### src/rtl/console_frame_arbiter_if.sv
// Handshake bundle between the n64_controller bank, serial_handler and the frame arbiter.
// The slave modport is the arbiter's view; the master modport is the surrounding logic's view.
interface console_frame_arbiter_if #(
  parameter int NUM_CONSOLES = 4
);
  logic [NUM_CONSOLES-1:0] console_ready;
  logic                    frame_written;
  logic                    clear_overrides;
  logic                    request_frame;
  logic [NUM_CONSOLES-1:0] ignored_mask;
  logic                    timeout_pulse;
  logic [1:0]              state_dbg;

  modport slave (
    input  console_ready,
    input  frame_written,
    input  clear_overrides,
    output request_frame,
    output ignored_mask,
    output timeout_pulse,
    output state_dbg
  );

  modport master (
    output console_ready,
    output frame_written,
    output clear_overrides,
    input  request_frame,
    input  ignored_mask,
    input  timeout_pulse,
    input  state_dbg
  );
endinterface

### src/rtl/console_frame_arbiter.sv
// Raises one frame request when every non-ignored console is ready.
// Consoles that stall the bank past TIMEOUT_CYCLES are ignored until cleared.
module console_frame_arbiter #(
  parameter int          NUM_CONSOLES   = 4,
  parameter int unsigned TIMEOUT_CYCLES = 500_000_000
) (
  input  logic                   clk,
  input  logic                   rst,
  console_frame_arbiter_if.slave bus
);

  typedef enum logic [1:0] {
    IDLE    = 2'd0,
    WAIT    = 2'd1,
    REQUEST = 2'd2
  } state_t;

  localparam logic [31:0] TIMEOUT_LAST = 32'(TIMEOUT_CYCLES - 1);

  state_t                  state_q, state_d;
  logic [31:0]             count_q, count_d;
  logic [NUM_CONSOLES-1:0] mask_q, mask_d;
  logic                    request_q, request_d;
  logic                    pulse_q, pulse_d;

  logic [NUM_CONSOLES-1:0] timeout_bits;
  logic                    timeout_fire;
  logic                    all_ready;
  logic                    any_live;

  assign all_ready = &(bus.console_ready | mask_q);
  assign any_live  = |(bus.console_ready & ~mask_q);

  always_ff @(posedge clk or posedge rst) begin
    if (rst) begin
      state_q   <= IDLE;
      count_q   <= '0;
      mask_q    <= '0;
      request_q <= 1'b0;
      pulse_q   <= 1'b0;
    end else begin
      state_q   <= state_d;
      count_q   <= count_d;
      mask_q    <= mask_d;
      request_q <= request_d;
      pulse_q   <= pulse_d;
    end
  end

  // An unsolicited frame_written outranks every IDLE/WAIT decision.
  always_comb begin
    state_d      = state_q;
    count_d      = count_q;
    timeout_bits = '0;
    timeout_fire = 1'b0;
    case (state_q)
      IDLE: begin
        if (bus.frame_written) begin
          state_d = IDLE;
          count_d = '0;
        end else if (all_ready && any_live) begin
          state_d = REQUEST;
        end else if (any_live) begin
          state_d = WAIT;
          count_d = '0;
        end
      end
      WAIT: begin
        if (bus.frame_written) begin
          state_d = IDLE;
          count_d = '0;
        end else if (all_ready) begin
          state_d = REQUEST;
        end else if (!any_live) begin
          state_d = IDLE;
          count_d = '0;
        end else if (count_q == TIMEOUT_LAST) begin
          state_d      = REQUEST;
          timeout_bits = ~bus.console_ready;
          timeout_fire = 1'b1;
        end else begin
          count_d = count_q + 32'd1;
        end
      end
      REQUEST: begin
        if (bus.frame_written) begin
          state_d = IDLE;
          count_d = '0;
        end
      end
      default: begin
        state_d = IDLE;
        count_d = '0;
      end
    endcase

    mask_d    = (bus.clear_overrides ? '0 : mask_q) | timeout_bits;
    request_d = (state_d == REQUEST);
    pulse_d   = timeout_fire;
  end

  assign bus.request_frame = request_q;
  assign bus.ignored_mask  = mask_q;
  assign bus.timeout_pulse = pulse_q;
  assign bus.state_dbg     = state_q;

endmodule

### src/flat_wrapper.sv
// flat-port wrapper written by rule: the top's interface ports become plain ports
module console_frame_arbiter_flat 
#(
  parameter int          NUM_CONSOLES   = 4,
  parameter int unsigned TIMEOUT_CYCLES = 500_000_000
)
  (clk, rst, bus_console_ready, bus_frame_written, bus_clear_overrides, bus_request_frame, bus_ignored_mask, bus_timeout_pulse, bus_state_dbg);
  console_frame_arbiter_if #(.NUM_CONSOLES(NUM_CONSOLES)) bus_i ();
  input  logic clk;
  input  logic rst;
  input wire logic [$bits(bus_i.console_ready)-1:0] bus_console_ready;
  input wire logic [$bits(bus_i.frame_written)-1:0] bus_frame_written;
  input wire logic [$bits(bus_i.clear_overrides)-1:0] bus_clear_overrides;
  output wire logic [$bits(bus_i.request_frame)-1:0] bus_request_frame;
  output wire logic [$bits(bus_i.ignored_mask)-1:0] bus_ignored_mask;
  output wire logic [$bits(bus_i.timeout_pulse)-1:0] bus_timeout_pulse;
  output wire logic [$bits(bus_i.state_dbg)-1:0] bus_state_dbg;
  assign bus_i.console_ready = bus_console_ready;
  assign bus_i.frame_written = bus_frame_written;
  assign bus_i.clear_overrides = bus_clear_overrides;
  assign bus_request_frame = bus_i.request_frame;
  assign bus_ignored_mask = bus_i.ignored_mask;
  assign bus_timeout_pulse = bus_i.timeout_pulse;
  assign bus_state_dbg = bus_i.state_dbg;
  console_frame_arbiter #(.NUM_CONSOLES(NUM_CONSOLES), .TIMEOUT_CYCLES(TIMEOUT_CYCLES)) u_core (.clk(clk), .rst(rst), .bus(bus_i));
endmodule
### config.mk
export PLATFORM = asap7
export DESIGN_NAME = console_frame_arbiter_flat
export DESIGN_NICKNAME = d
export VERILOG_FILES = /design/src/rtl/console_frame_arbiter_if.sv /design/src/rtl/console_frame_arbiter.sv /design/src/flat_wrapper.sv
export SDC_FILE = /design/constraint.sdc
export NUM_CORES = 1
export LEC_CHECK = 0
export ABC_AREA = 1
export ABC_CLOCK_PERIOD_IN_PS = 380
export BUFFER_PORTS_ARGS = -buffer_cell BUFx2_ASAP7_75t_R
export CAP_MARGIN = 20
export CORE_MARGIN = 3
export CORE_UTILIZATION = 60
export CORNER = BC
export DETAILED_ROUTE_END_ITERATION = 10
export PLACE_DENSITY = 0.88
export SLEW_MARGIN = 20
export SYNTH_ARGS = -nofsm -noshare
export SYNTH_HDL_FRONTEND = slang
export SYNTH_SLANG_ARGS = --single-unit
### constraint.sdc
# times in ps, capacitances in fF
create_clock -name clk -period 380 [get_ports clk]
set_input_delay 76 -clock clk [delete_from_list [all_inputs] [get_ports clk]]
set_output_delay 76 -clock clk [all_outputs]
set_load 2 [all_outputs]
==> results of run 1 <==
-- synthesized netlist by cell type, drive strengths merged, types with 4 or more instances --
| library cell | n |
|---|---|
| NOR2 | 32 |
| AND2 | 5 |
| AND3 | 12 |
| INV | 43 |
| OR4 | 9 |
| OAI22 | 25 |
| NAND2 | 42 |
| AO21 | 7 |
| OAI21 | 23 |
| AND4 | 7 |
| XNOR2 | 6 |
| AOI22 | 4 |
| NAND3 | 5 |
| DFFASRHQN | 39 |
| BUF | 16 |
| XOR2 | 13 |
-- placed cells by master (no fill, tap or decap), drive strengths merged, types with 4 or more instances in the layout --
master / netlist / layout
XOR2: 13 / 13
OR4: 9 / 9
INV: 43 / 43
XNOR2: 6 / 6
NOR2: 32 / 32
NAND3: 5 / 5
AND2: 5 / 5
OAI21: 23 / 23
AND3: 12 / 12
AO21: 7 / 7
NAND2: 42 / 42
OAI22: 25 / 25
BUF: 16 / 26
AOI22: 4 / 4
DFFASRHQN: 39 / 39
TIEHI: 1 / 39
AND4: 7 / 7
-- where the power goes --
group	internal (µW)	leakage, µW	switching (µW)
sequential	87.0	0.00389	2.23
combinational	11.3	0.0165	30.3
clock	47.3	0.000598	49.5
total	146	0.0210	82.0
-- logic make-up (layout without fill, tap and decap cells) --
kind of cell	count (synthesis)	in the layout	share of synthesized area
buffers and inverters	59	69	0.08112
XOR/XNOR	19	19	0.07403
AO/OA/AOI/OAI	66	66	0.2016
other	1	39	0.001063
AND/OR/NAND/NOR	119	119	0.2830
flip-flops	39	39	0.3592
-- sequential cells by signal (all words and copies together) (netlist names) --
register / flops
u_core.bus.ignored_mask: 4
u_core.bus.request_frame: 1
u_core.bus.state_dbg: 1
u_core.bus.timeout_pulse: 1
u_core.count_q: 32
-- worst register-to-register path: cells and delay by family, from the launching register on --
| family | cells | stage delay [ps] |
|---|---|---|
| AND/OR/NAND/NOR | 6 | 104 |
| buffers and inverters | 2 | 61 |
| flip-flops | 1 | 58 |
| AO/OA/AOI/OAI | 2 | 54 |
-- worst max-delay path by stage --
stage / start / to / slack, ps
final: u_core.count_q[10] / u_core.count_q[31] / 89
after global routing: u_core.count_q[10] / u_core.count_q[15] / 80
after CTS: u_core.count_q[20] / u_core.count_q[27] / 93
after detailed placement: bus_console_ready[0] / u_core.count_q[17] / 82
after global placement: bus_console_ready[0] / u_core.count_q[18] / 84
after floorplan: bus_console_ready[1] / u_core.count_q[0] / 138
-- layout make-up --
class,instances,area share
Tie cell,39,0.03743
Clock buffer,7,0.01695
Tap cell,58,0.03711
Inverter,43,0.04223
Timing Repair Buffer,19,0.03743
Sequential cell,39,0.3244
Multi-Input combinational cell,204,0.5045
-- metal layers --
metal,up-vias,wire (µm),part of all wire
M1,1054,-,-
M2,1501,246,0.33
M3,186,393,0.53
M4,28,83,0.11
M5,0,21,0.028
M6,0,0,0
M7,-,0,0
-- per-stage QoR --
| step | total power, µW | area, µm² | setup slack (ps) | hold WS [ps] |
|---|---|---|---|---|
| final | 227.6 | 45.58 | 88.71 | 41.90 |
| after global routing | 236.3 | 45.58 | 80.47 | 38.70 |
| after CTS | 228.8 | 45.58 | 92.75 | 40.87 |
| after detailed placement | 133.5 | 44.80 | 81.59 | 43.00 |
| after global placement | 131.3 | 44.43 | 84.25 | 42.40 |
| after floorplan | 125.3 | 42.82 | 137.6 | 40.42 |
==> results.cfg, run 1 <==
[layout]
antenna_cells = 0
area_growth_pct = 10.73
fin_cells = 409
fillers = 318
fin_util = 0.7092
nNetsFinal = 359
drive_gt1_frac = 0.1823
regArea_um2 = 14.78
multi_input_area_um2 = 22.99

[clock_tree]
post-cts-setup-buffers = 0
cts_tree = built
postCtsHoldBufs = 0
clockBufferDepth = 2
htree_levels = 2
clockRootBuffer = BUFx2
cts_buffers = 5
post_cts_resize_count = 0
clkTransAtPathRegs_ps = 25
cts_sinks = 39
clk_latency_ps = 40

[setup_path]
arrival_ps = 316
crit_slowest_cell = DFFASRHQNx1
critPathKind = reg -> reg
reg2regPathDepth = 10
critPathMaxStageDelay_ps = 58
crit_path_end_kind = flip-flop
path_cells = INVx1 > NAND2x1 > NOR2x1 > NAND2x1 > NOR2x1 > NAND3x2 > OAI21x1 > NOR2x2 > BUFx6f > OAI22x1
rrSetupSlack_ps = 89
cp-start-kind = flip-flop
regToRegEndpoint = u_core.count_q[31]
crit_required_ps = 405
cp_num_cells = 10
rr_startpoint = u_core.count_q[10]
cp_top_family = simple AND/OR/NAND/NOR gates
cp_max_fo = 15
worst-path-buf-inv = 2

[drt]
wl_per_cell_um = 1.822
drc = 0
drt_wl_total_um = 745
drt_iter0_drc = 70
drt-vias-per-instance = 6.770
vias = 2769
drtPass1Iterations = 4
antenna_left = 0

[power_and_ir_drop]
power_density_nw_per_um2 = 4995
ir_drop_mv = 1.731
p_leak_uw = 0.02095

[global_routing]
grt_pass1_wl_mm = 1.235
m2_usage = 0.09031
top_usage_layer = M3
grt_use_total = 0.04451
grt_max_degree = 19
grt_util_m3 = 0.09581
grt_pass1_vias = 2593
grt_use_m4 = 0.01666
overflow = 0

[synthesis]
syn_inst = 303
async_reset_ff_frac = 1.000
synth_area_per_cell_um2 = 0.1358
synth.distinct_cells = 29
ys_warn_count = 1
syn_area_um2 = 41.16
synthFlopType = DFFASRHQNx1
synth_top_cell_by_area = DFFASRHQNx1
synth_seq_cells = 39
synth_area_leaders = DFFASRHQNx1, OAI22x1, NAND2x1
ys_seq_area_frac = 0.3592
netlist.area_leader.share = 0.3592

[placed_design]
hpwl_um = 581
gp_congestion = 0.6038
port-buffer-count = 15
post-place-cells = 402

[die]
rows = 29
die_h_um = 14.28
core_um2 = 64.27
die_x_um = 14.28
initial_utilization = 0.6404
ioPinCount = 16
dieArea_um2 = 204.0

[worst_hold_path]
hold_path.class = in -> reg
min_to = u_core.bus.ignored_mask[3]
hp-start = bus_console_ready[3]
min_path_cells = 2

[timing]
slew-limit-headroom = 0.5583
skew_ps = 4.247
worst_pin_slew_ps = 141.4
period_needed_ps = 291.3
hold_viol_final = 0
finalSetupViolCount = 0
final_max_slew_viol_count = 0
grt_setup_unrepaired = false
fmax_mhz = 3433
finalSetupTns_ps = 0
fin_crit_sh = 0.7665

[run_status]
status = finished clean

[flow_run]
max-cap-violations = 0
No activity file was read; power rests on OpenSTA's default activity.
==> run 2: changes to the inputs <==
--- a/config.mk
+++ b/config.mk
@@ -5,8 +5,8 @@
 export SDC_FILE = /design/constraint.sdc
 export NUM_CORES = 1
 export LEC_CHECK = 0
-export ABC_AREA = 1
-export ABC_CLOCK_PERIOD_IN_PS = 380
+export ABC_AREA = 0
+export ABC_CLOCK_PERIOD_IN_PS = 303
 export BUFFER_PORTS_ARGS = -buffer_cell BUFx2_ASAP7_75t_R
 export CAP_MARGIN = 20
 export CORE_MARGIN = 3
==> constraint.sdc (replaced) <==
# times in ps, capacitances in fF
create_clock -name clk -period 303 [get_ports clk]
set_input_delay 60.6 -clock clk [delete_from_list [all_inputs] [get_ports clk]]
set_output_delay 60.6 -clock clk [all_outputs]
set_load 2 [all_outputs]
==> run 2 against run 1 <==
- total power is 25% higher
- wire length is 2.8% higher
- core utilization is 0.53 points lower
- critical path depth is 3 lower
- die area is 3.9% lower
- final area is 7.3% lower
==> results.cfg, run 2 <==
[clock_tree]
clockBufferDepth = 2
clk_latency_ps = 39
post-cts-setup-buffers = 0
clkTransAtPathRegs_ps = 25
cts_sinks = 39
postCtsHoldBufs = 0
htree_levels = 2
cts_tree = built
cts_buffers = 5
clockRootBuffer = BUFx2
post_cts_resize_count = 0

[power_and_ir_drop]
ir_drop_mv = 2.402
power_density_nw_per_um2 = 6734
p_leak_uw = 0.02139

[synthesis]
synth_seq_cells = 39
synth_top_cell_by_area = DFFASRHQNx1
synth_area_leaders = DFFASRHQNx1, OR3x1, INVx1
async_reset_ff_frac = 1.000
ys_seq_area_frac = 0.3850
syn_area_um2 = 38.40
yosysMostFrequentCell = INVx1
synthFlopType = DFFASRHQNx1
synth_area_per_cell_um2 = 0.1272
synth.top_cells.by_count = INVx1, DFFASRHQNx1, OR3x1, AO21x1, OA21x2
netlist.area_leader.share = 0.3850
ys_warn_count = 1
synth.distinct_cells = 31
syn_inst = 302

[placed_design]
dpl_worst_slack_ps = 29.80
hpwl_um = 560.1
gp_congestion = 0.5789
port-buffer-count = 15

[flow_run]
max-cap-violations = 0

[layout]
regMostFlops = u_core.count_q
largest_reg_flops = 32
drive_gt1_frac = 0.2120
nNetsFinal = 358
area_growth_pct = 9.984
final_common_cell = INVx1
most-common-layout-cells = INVx1, DFFASRHQNx1, TIEHIx1
antenna_cells = 0

[drt]
vias = 3014
antenna_left = 0
drt_wl_total_um = 766
wl_per_cell_um = 1.891
drc = 0
drt_iter0_drc = 90
drtPass1Iterations = 6
drt-vias-per-instance = 7.442

[die]
initial_utilization = 0.6399
ioPinCount = 16
dieArea_um2 = 196.0
rows = 28
core_um2 = 60.01
die_x_um = 14
die_h_um = 14

[timing]
hold_viol_final = 0
finalSetupViolCount = 0
period_needed_ps = 273.7
fmax_mhz = 3653
worst_pin_slew_ps = 90.02
setup_ws_ps = 29.26
finalSetupTns_ps = 0
final_max_slew_viol_count = 0
grt_setup_unrepaired = false
slew-limit-headroom = 0.7187
skew_ps = 3.968
fin_crit_sh = 0.9034

[run_status]
status = finished clean

[global_routing]
grt_pass1_wl_mm = 1.247
grt_max_degree = 40
overflow = 0
grt_pass1_vias = 2682
grt_use_total = 0.04655

[setup_path]
reg2regPathDepth = 7
critPathKind = reg -> reg
crit_path_end_kind = flip-flop
crit_required_ps = 329
cp-start-kind = flip-flop
arrival_ps = 299
cp_max_fo = 15

[worst_hold_path]
hold_path.class = in -> reg
min_path_cells = 2
[run 2: changes by cell type after synthesis, sizes merged, moves of 10 or more]
cell / delta
OR2: +10
AO21: +12
OAI21: -20
OAI22: -18
XOR2: -13
OA21: +16
AND4: +11
NOR2: -16
NAND2: -36
OR3: +29
[run 2: critical path: stages (launching register included)]
cell and delay, ps:
DFFASRHQNx1 61, OR4x1 34, OR5x1 33, OR4x1 34
NOR2x1 31, BUFx3 31, OR3x1 16, AO21x1 14
[run 2: per-layer routing]
metal  share of wire  routed length [µm]  up-vias  GRT usage
M2              0.33                 256     1616     0.1011
M3              0.48                 370      256    0.09305
M6                 0                   0        0          0
M4              0.16                 126       17    0.02234
M1                 -                   -     1125          -
M5             0.018                  14        0   0.009199
M7                 0                   0        -          0
[run 2: final timing paths]
kind | endpoint | slack, ps | start
max in group asynchronous | u_core.count_q[24] | 232 | rst
max | u_core.count_q[30] | 29 | u_core.count_q[23]
min reg2reg | u_core.bus.ignored_mask[3] | 41 | u_core.bus.ignored_mask[3]
min | u_core.bus.ignored_mask[0] | 27 | bus_console_ready[0]
max reg2reg | u_core.count_q[30] | 29 | u_core.count_q[23]
min in group asynchronous | u_core.count_q[20] | 47 | rst
[run 2: logic make-up after synthesis]
family,share of synthesized area
and+or+nand+nor,0.3189
AOI/OAI and AO/OA,0.1982
buffers and inverters,0.09681
DFF,0.3850
other,0.001139
[run 2: final cells by class]
type / count / area, µm²
Multi-Input combinational cell: 195 / 19.86
Clock buffer: 6 / 0.4374
Fill cell: 322 / 17.77
Tie cell: 39 / 1.706
Timing Repair Buffer: 21 / 1.677
Tap cell: 56 / 1.633
Sequential cell: 39 / 14.78
Inverter: 49 / 2.143
[run 2: power by group]
group	switching (µW)	internal, µW	leakage [µW]
clock network	58.7	26.7	0.000261
logic	43.5	39.2	0.0172
registers	4.33	112	0.00390
total	106	178	0.0214
[run 2: per-stage QoR]
step	util	std cells	instance area, µm²	power, µW	hold WS (ps)
global placement	0.6966	399	41.80	201.1	39.97
global route	0.7038	405	42.24	293.6	25.70
floorplan	-	340	40.07	194.4	37.89
CTS	0.7038	405	42.24	284.4	27.14
detailed placement	0.6966	399	41.80	202.0	40.39
finish	0.7038	405	42.24	284.4	27.44
